**config.mk**
```make
export PLATFORM = asap7
export DESIGN_NAME = if_id_reg
export DESIGN_NICKNAME = d
export VERILOG_FILES = /design/src/rtl/if_id_reg.sv
export SDC_FILE = /design/constraint.sdc
export NUM_CORES = 1
export LEC_CHECK = 0
export ABC_AREA = 1
export BUFFER_PORTS_ARGS = -buffer_cell BUFx4_ASAP7_75t_R
export CAP_MARGIN = 20
export CORE_UTILIZATION = 42
export CORNER = BC
export CTS_CLUSTER_SIZE = 20
export DETAILED_ROUTE_END_ITERATION = 10
export PLACE_DENSITY = 0.76
export SLEW_MARGIN = 20
export SYNTH_ARGS = -nofsm -noshare
export SYNTH_HDL_FRONTEND = slang
export SYNTH_SLANG_ARGS = --single-unit
```
**constraint.sdc**
```tcl
# times in ps, capacitances in fF
create_clock -name clk_i -period 180 [get_ports clk_i]
set_clock_uncertainty 15 [all_clocks]
set_input_delay 9 -clock clk_i [delete_from_list [all_inputs] [get_ports clk_i]]
set_output_delay 9 -clock clk_i [all_outputs]
set_load 2 [all_outputs]
```
**src/rtl/if_id_reg.sv**
```systemverilog
// IF/ID pipeline register.
// Holds the fetched PC, PC+4 and instruction word for the decode stage.
// The first PC after reset (-4) is a dummy, so the first non-stalled edge
// after reset always loads a bubble. Flush takes priority over stall.
// Optional performance counters are enabled with the macro IF_ID_PERF_EN.
module if_id_reg #(
    parameter logic [31:0] NOP_INST = 32'h00000013
) (
    input  logic        clk_i,
    input  logic        rst_i,
    input  logic [31:0] pc_i,
    input  logic [31:0] pc4_i,
    input  logic [31:0] inst_i,
    input  logic        stall_i,
    input  logic        flush_i,
    output logic [31:0] id_pc_o,
    output logic [31:0] id_pc4_o,
    output logic [31:0] id_inst_o,
    output logic        id_valid_o,
    output logic        id_misalign_o,
    output logic [31:0] bubble_cnt_o,
    output logic [31:0] stall_cnt_o
);

    typedef enum logic {
        BOOT = 1'b0,
        RUN  = 1'b1
    } state_t;

    state_t      state_q, state_d;
    logic [31:0] pc_q, pc_d;
    logic [31:0] pc4_q, pc4_d;
    logic [31:0] inst_q, inst_d;
    logic        valid_q, valid_d;
    logic        misalign_q, misalign_d;
    logic        load_bubble;
    logic        stall_event;

    // Next-state and next-slot contents: flush, then stall, then boot/capture.
    always_comb begin
        state_d     = state_q;
        pc_d        = pc_q;
        pc4_d       = pc4_q;
        inst_d      = inst_q;
        valid_d     = valid_q;
        misalign_d  = misalign_q;
        load_bubble = 1'b0;
        stall_event = 1'b0;
        if (flush_i) begin
            load_bubble = 1'b1;
        end else if (stall_i) begin
            stall_event = 1'b1;
        end else if (state_q == BOOT) begin
            load_bubble = 1'b1;
            state_d     = RUN;
        end else begin
            pc_d       = pc_i;
            pc4_d      = pc4_i;
            inst_d     = inst_i;
            valid_d    = 1'b1;
            misalign_d = (pc_i[1:0] != 2'b00);
        end
        if (load_bubble) begin
            pc_d       = 32'h0;
            pc4_d      = 32'h0;
            inst_d     = NOP_INST;
            valid_d    = 1'b0;
            misalign_d = 1'b0;
        end
    end

    // Slot and FSM registers with synchronous reset to an empty BOOT slot.
    always_ff @(posedge clk_i) begin
        if (rst_i) begin
            state_q    <= BOOT;
            pc_q       <= 32'h0;
            pc4_q      <= 32'h0;
            inst_q     <= NOP_INST;
            valid_q    <= 1'b0;
            misalign_q <= 1'b0;
        end else begin
            state_q    <= state_d;
            pc_q       <= pc_d;
            pc4_q      <= pc4_d;
            inst_q     <= inst_d;
            valid_q    <= valid_d;
            misalign_q <= misalign_d;
        end
    end

    assign id_pc_o       = pc_q;
    assign id_pc4_o      = pc4_q;
    assign id_inst_o     = inst_q;
    assign id_valid_o    = valid_q;
    assign id_misalign_o = misalign_q;

`ifdef IF_ID_PERF_EN
    logic [31:0] bubble_cnt_q, bubble_cnt_d;
    logic [31:0] stall_cnt_q, stall_cnt_d;

    // Counter increments; both wrap naturally at 2^32.
    always_comb begin
        bubble_cnt_d = bubble_cnt_q;
        stall_cnt_d  = stall_cnt_q;
        if (load_bubble) begin
            bubble_cnt_d = bubble_cnt_q + 32'd1;
        end
        if (stall_event) begin
            stall_cnt_d = stall_cnt_q + 32'd1;
        end
    end

    // Counter registers, cleared by reset.
    always_ff @(posedge clk_i) begin
        if (rst_i) begin
            bubble_cnt_q <= 32'h0;
            stall_cnt_q  <= 32'h0;
        end else begin
            bubble_cnt_q <= bubble_cnt_d;
            stall_cnt_q  <= stall_cnt_d;
        end
    end

    assign bubble_cnt_o = bubble_cnt_q;
    assign stall_cnt_o  = stall_cnt_q;
`else
    assign bubble_cnt_o = 32'h0;
    assign stall_cnt_o  = 32'h0;
`endif

endmodule

```
==> results.sh, run 1 <==
export IMPL_status="finished, final reports clean"
export IMPL_power_leakage_nw=82.90
export IMPL_route_vias_total=7122
export IMPL_netlist_area_um2=71.89
export IMPL_htreeDepth=3
export IMPL_critPathKind="reg2reg"
export IMPL_antennaDiodeCount=0
export IMPL_r2r_start="state_q"
export IMPL_synth_top_area_cell="DFFHQNx1"
export IMPL_ys_seq_area_share_pct=40.15
export IMPL_synthToLayoutAreaGrowth_pct=71.10
export IMPL_die_w_um=15.08
export IMPL_design_area_um2=123.0
export IMPL_layout_common_cells="BUFx2 (375), BUFx4 (206), NAND2x1 (190)"
export IMPL_avgSynthCellArea_um2=0.1200
export IMPL_clock_sinks=99
export IMPL_clockBufferDepth=2
export IMPL_cp_cell_sequence="BUFx3 > NOR3x2 > BUFx6f > BUFx3 > NAND2x1 > AOI21x1 > BUFx2"
export IMPL_drive_gt1_share_pct=53.11
export IMPL_io_buffers=197
export IMPL_pre_cts_ws_ps=12.64
export IMPL_filler_cell_count=649
export IMPL_worst_pin_slew_ps=47.47
export IMPL_hold_viol=0
export IMPL_synth_cells=599
export IMPL_arrival_ps=206
export IMPL_firstDrtPassIters=4
export IMPL_rsz0062_at_grt="yes"
export IMPL_clkLatencyLatePin_ps=50
export IMPL_drt_iter0_markers=59
export IMPL_dp_hpwl_um=1284
export IMPL_max_slew_margin_pct=85.17
export IMPL_timing_rr_end="id_inst_o[18]"
export IMPL_startpoint_type="flop"
export IMPL_final_common_cell="BUFx2"
export IMPL_critPathMaxStageDelay_ps=48
export IMPL_power_switching_w=0.0004564
export IMPL_grt_max_degree=20
export IMPL_crit_required_ps=207
export IMPL_placedCellCount=892
export IMPL_path_common_cell="BUFx3"
export IMPL_power_frac_comb_pct=21.6
export IMPL_period_share_pct=99.19
export IMPL_slowest_stage="DFFHQNx1"
export IMPL_ys_ff_latch=99
export IMPL_yosysWarnings=1
export IMPL_ys_top_cells_by_area="DFFHQNx1 (40%), NAND2x1 (23%), AOI21x1 (15%)"
export IMPL_regToRegSetupSlack_ps=1
export IMPL_gr_usage_all_layers_pct=9.695
export IMPL_detail_route_antenna_nets=0
export IMPL_cap_violations=0
export IMPL_core_area_um2=168.7
export IMPL_ff2ff_path_depth=7
export IMPL_route_detailed_wl_per_inst_um=1.797
export IMPL_p_int_w=0.001356
export IMPL_netlist_area_leader_share_pct=40.15
export IMPL_yosysUniqueCellTypes=18
export IMPL_setup_viol=0
export IMPL_vdd_drop_max_mv=6.614
export IMPL_p_per_area_mw_per_mm2=14730
export IMPL_final_core_util_pct=72.93
export IMPL_ioPinCount=262
export IMPL_gr_total_overflow=0
export IMPL_initial_utilization_pct=42.63
export IMPL_grt_pass1_vias=6322
export IMPL_critPathCapture="id_inst_o[18]"
export IMPL_pwr_share_seq_pct=45.8
export IMPL_swShare_pct=25.19
export IMPL_end_kind="flop"
export IMPL_fp_row_count=48
export IMPL_placed_area_um2=92.89
export IMPL_cts_root_buf="BUFx4"
export IMPL_dieArea_um2=227.5
export IMPL_hold_path_class="in2reg"
export IMPL_whs_path_depth=6
export IMPL_min_period_ps=178.5
export IMPL_slew_viol_final=0
export IMPL_die_y_um=15.08
export IMPL_gp_congestion=0.5625
export IMPL_finalNonFillerCells=1284
export IMPL_fmax_mhz=5601
export IMPL_cts_tree="built"
export IMPL_routed_wl_um=2307
export IMPL_grt_pass1_wl_um=2869
export IMPL_power_frac_clock_pct=32.5
export IMPL_cts_made_buffers=9
export IMPL_path_clk_slew_ps=22
export IMPL_via_per_inst=5.547
export IMPL_drc=0
export IMPL_finish_net_count=1283
export IMPL_worstPathMaxFanout=7
export IMPL_fin_ws_ps=1.464
export IMPL_startpoint="state_q"
## worst max-delay path, delay by kind of cell (launching register included)
| kind | cells | cell delay [ps] |
|---|---|---|
| compound gates | 1 | 10 |
| buf+inv | 4 | 73 |
| flops | 1 | 48 |
| simple gates | 2 | 22 |
## per-stage QoR
stage | setup TNS, ps | hold slack [ps] | power [W]
global placement | 0 | 17.20 | 0.001077
CTS | 0 | -37.10 | 0.001707
global route | -6.638 | -0.3065 | 0.001850
detailed placement | 0 | 17.31 | 0.001078
floorplan | 0 | -1.021 | 0.001009
finish | 0 | 1.040 | 0.001812
## worst min path at each step
stage          slack, ps       endpoint        from
3_5_place_dp          17     id_pc_o[2]     pc_i[2]
6_report               1  id_inst_o[26]  inst_i[26]
3_3_place_gp          17    id_pc_o[20]    pc_i[20]
4_1_cts              -37    id_pc_o[11]    pc_i[11]
5_1_grt             -0.3  id_inst_o[26]  inst_i[26]
2_1_floorplan         -1  id_inst_o[23]  inst_i[23]
## state kept, by name, summed over array words and instances (netlist names)
signal / flops
id_pc_o: 32
id_valid_o: 1
id_misalign_o: 1
state_q: 1
id_pc4_o: 32
id_inst_o: 32
## logic make-up (layout without fill, tap and decap cells)
group / Yosys count / count (layout) / share of synthesized area (%)
AOI/OAI and AO/OA: 99 / 99 / 16.02
and+or+nand+nor: 202 / 202 / 25.61
DFF: 99 / 99 / 40.15
other: 1 / 64 / 0.06084
buffers and inverters: 198 / 724 / 18.15
## final cells by class
type / instances / area (µm²) / share of cell area, %
Clock inverter: 1 / 0.1021 / 0.08297
Multi-Input combinational cell: 301 / 30.06 / 24.44
Tap cell: 96 / 2.799 / 2.276
Sequential cell: 99 / 28.87 / 23.47
Clock buffer: 15 / 2.085 / 1.695
Tie cell: 64 / 2.799 / 2.276
Timing Repair Buffer: 605 / 51.70 / 42.03
Inverter: 103 / 4.593 / 3.734
## synth_stat cells
master	number
BUFx6f	2
NAND2x2	1
DFFHQNx1	99
BUFx12f	7
AOI21x1	94
NOR2x2	3
TIELOx1	1
NAND2x1	190
INVx3	1
INVx1	101
OAI21x1	3
BUFx2	81
OA21x2	2
BUFx3	5
NAND3x1	6
NOR3x1	1
OR2x2	1
INVx4	1
## power groups by stage
stage                     logic [W]  clock network, W  registers, W
after global placement     0.000212                 0      0.000865
after global routing       0.000405          0.000614      0.000831
after CTS                  0.000286          0.000589      0.000831
after floorplan            0.000144                 0      0.000865
final                      0.000392          0.000589      0.000831
after detailed placement   0.000213                 0      0.000865
## metal layers
| layer | up-vias | wire length (µm) | GRT usage (%) |
|---|---|---|---|
| M1 | 2810 | - | - |
| M7 | - | 0 | 0 |
| M6 | 2 | 0 | 0 |
| M3 | 511 | 1268 | 20.63 |
| M2 | 3637 | 673 | 17.52 |
| M5 | 2 | 136 | 4.402 |
| M4 | 160 | 228 | 4.681 |
## timing repair
action	in CTS	in global routing
hold buffers	182	191
setup buffers	0	3
gates resized for setup	0	6
endpoints found under the setup margin	0	25
hold endpoints to repair	99	88
Power figures use the tool's default switching activity.
==> run 2, diff against run 1 <==
--- a/config.mk
+++ b/config.mk
@@ -8,11 +8,11 @@
 export ABC_AREA = 1
 export BUFFER_PORTS_ARGS = -buffer_cell BUFx4_ASAP7_75t_R
 export CAP_MARGIN = 20
-export CORE_UTILIZATION = 42
+export CORE_UTILIZATION = 40
 export CORNER = BC
 export CTS_CLUSTER_SIZE = 20
 export DETAILED_ROUTE_END_ITERATION = 10
-export PLACE_DENSITY = 0.76
+export PLACE_DENSITY = 0.73
 export SLEW_MARGIN = 20
 export SYNTH_ARGS = -nofsm -noshare
 export SYNTH_HDL_FRONTEND = slang
==> results.sh, run 2 (synthesis gave the netlist of run 1 again) <==
export IMPL_power_leakage_nw=84.69
export IMPL_detail_route_antenna_nets=0
export IMPL_die_w_um=15.41
export IMPL_hold_viol=0
export IMPL_firstDrtPassIters=4
export IMPL_vdd_drop_max_mv=5.560
export IMPL_cts_tree="built"
export IMPL_worst_pin_slew_ps=59.27
export IMPL_regToRegSetupSlack_ps=5
export IMPL_period_share_pct=97.33
export IMPL_p_total_w=0.001726
export IMPL_placed_area_um2=92.01
export IMPL_fp_row_count=49
export IMPL_finish_net_count=1289
export IMPL_cap_violations=0
export IMPL_ioPinCount=262
export IMPL_setup_viol=0
export IMPL_gr_usage_all_layers_pct=8.757
export IMPL_min_to="id_pc4_o[18]"
export IMPL_antennaDiodeCount=0
export IMPL_dr_wl_m4_um=226
export IMPL_path_clk_slew_ps=21
export IMPL_grt_max_degree=32
export IMPL_slew_viol_final=0
export IMPL_slowest_stage="DFFHQNx2"
export IMPL_clock_sinks=99
export IMPL_pre_cts_ws_ps=7.123
export IMPL_final_common_cell="BUFx2"
export IMPL_io_buffers=197
export IMPL_critPathMaxStageDelay_ps=56
export IMPL_startpoint_type="flop"
export IMPL_end_kind="flop"
export IMPL_via_per_inst=5.378
export IMPL_r2r_start="state_q"
export IMPL_max_slew_margin_pct=81.48
export IMPL_clockBufferDepth=2
export IMPL_dp_hpwl_um=1177
export IMPL_drive_gt1_share_pct=53.43
export IMPL_core_area_um2=176.5
export IMPL_placedCellCount=884
export IMPL_crit_required_ps=205
export IMPL_dieArea_um2=237.3
export IMPL_drc=0
export IMPL_gr_total_overflow=0
export IMPL_gp_congestion=0.5415
export IMPL_cp_top_family="buffers and inverters"
export IMPL_die_y_um=15.41
export IMPL_rsz0062_at_grt="yes"
export IMPL_timing_rr_end="id_inst_o[3]"
export IMPL_grt_pass1_vias=5762
export IMPL_cts_root_buf="BUFx4"
export IMPL_routed_wl_um=2149
export IMPL_synthToLayoutAreaGrowth_pct=70.63
export IMPL_critical_path_buf_inv_count=3
export IMPL_fin_ws_ps=4.805
export IMPL_p_per_area_mw_per_mm2=14070
export IMPL_hold_path_class="in2reg"
export IMPL_htreeDepth=3
export IMPL_grt_pass1_wl_um=2700
export IMPL_worstHoldStart="stall_i"
export IMPL_initial_utilization_pct=40.74
export IMPL_cp_cell_sequence="NOR3x2 > BUFx6f > BUFx12f > NAND2x1 > BUFx2 > AOI21x1"
export IMPL_fmax_mhz=5708
export IMPL_worstPathMaxFanout=15
export IMPL_wl_m3_um=1098
export IMPL_min_period_ps=175.2
export IMPL_whs_path_depth=6
export IMPL_arrival_ps=200
export IMPL_route_vias_total=6949
export IMPL_status="finished, final reports clean"
export IMPL_design_area_um2=122.7
export IMPL_finalNonFillerCells=1292
export IMPL_critPathKind="reg2reg"
export IMPL_drt_iter0_markers=84
export IMPL_route_detailed_wl_per_inst_um=1.663
export IMPL_clkLatencyLatePin_ps=48
export IMPL_ff2ff_path_depth=6
export IMPL_drt_m2_wl_um=681
export IMPL_cts_made_buffers=9
export IMPL_layout_common_cells="BUFx2 (394), BUFx4 (206), NAND2x1 (190)"
## run 2: cell count changes in the layout (fill, tap and decap cells not counted), moves of 2 or more
cell | before | now
BUFx2 | 375 | 394
BUFx3 | 20 | 8
INVx3 | 0 | 4
BUFx12f | 4 | 1
BUFx10 | 0 | 2
BUFx12 | 2 | 0
## run 2: worst min-delay path, delay by kind of cell
family	cells	cell delay, ps
AO/OA/AOI/OAI	1	7
buffers and inverters	3	47
AND/OR/NAND/NOR	2	18
## run 2: worst max-delay path by stage
| stage | start | endpoint | slack [ps] | cells after the start |
|---|---|---|---|---|
| after CTS | state_q | id_pc4_o[7] | 3 | 6 |
| after global routing | state_q | id_pc4_o[7] | -0.3 | 7 |
| after detailed placement | state_q | id_pc4_o[8] | 7 | 6 |
| final | state_q | id_inst_o[3] | 5 | 6 |
| after floorplan | state_q | id_inst_o[23] | 7 | 8 |
| after global placement | state_q | id_pc4_o[6] | 9 | 6 |
## run 2: power breakdown
part / internal (W) / switching [W]
clock: 0.000230 / 0.000289
combinational: 0.000217 / 0.000158
sequential: 0.000829 / 0.00000244
## run 2: repair_timing
item,4_1_cts,5_1_grt
setup buffers,0,0
hold buffers,182,210
endpoints found under the hold margin,99,97
resized for setup,0,4
setup endpoints to repair,0,27
## run 2: area by class of cell
type / count / area (µm²)
fill: 771 / 53.79
timing repair buffer: 611 / 51.66
multi-input combinational: 301 / 30.06
sequential: 99 / 28.88
inverter: 103 / 4.578
tap: 98 / 2.858
tie: 64 / 2.799
clock buffer: 13 / 1.618
clock inverter: 3 / 0.2187
## run 2: per-layer routing
layer	track usage, %	vias to the layer above	share of wire [%]
M7	0	-	0
M1	-	2822	-
M4	5.233	169	11
M3	15.74	491	51
M6	0	0	0
M2	17.97	3465	32
M5	4.439	2	6.7
## run 2: stage by stage
step	hold slack (ps)	TNS, ps	util, %
5_1_grt	5.648	-0.3318	69.52
3_5_place_dp	17.42	0	52.14
3_3_place_gp	17.05	0	52.14
2_1_floorplan	-1.021	0	-
6_report	7.240	0	69.52
4_1_cts	-37.23	0	60.70
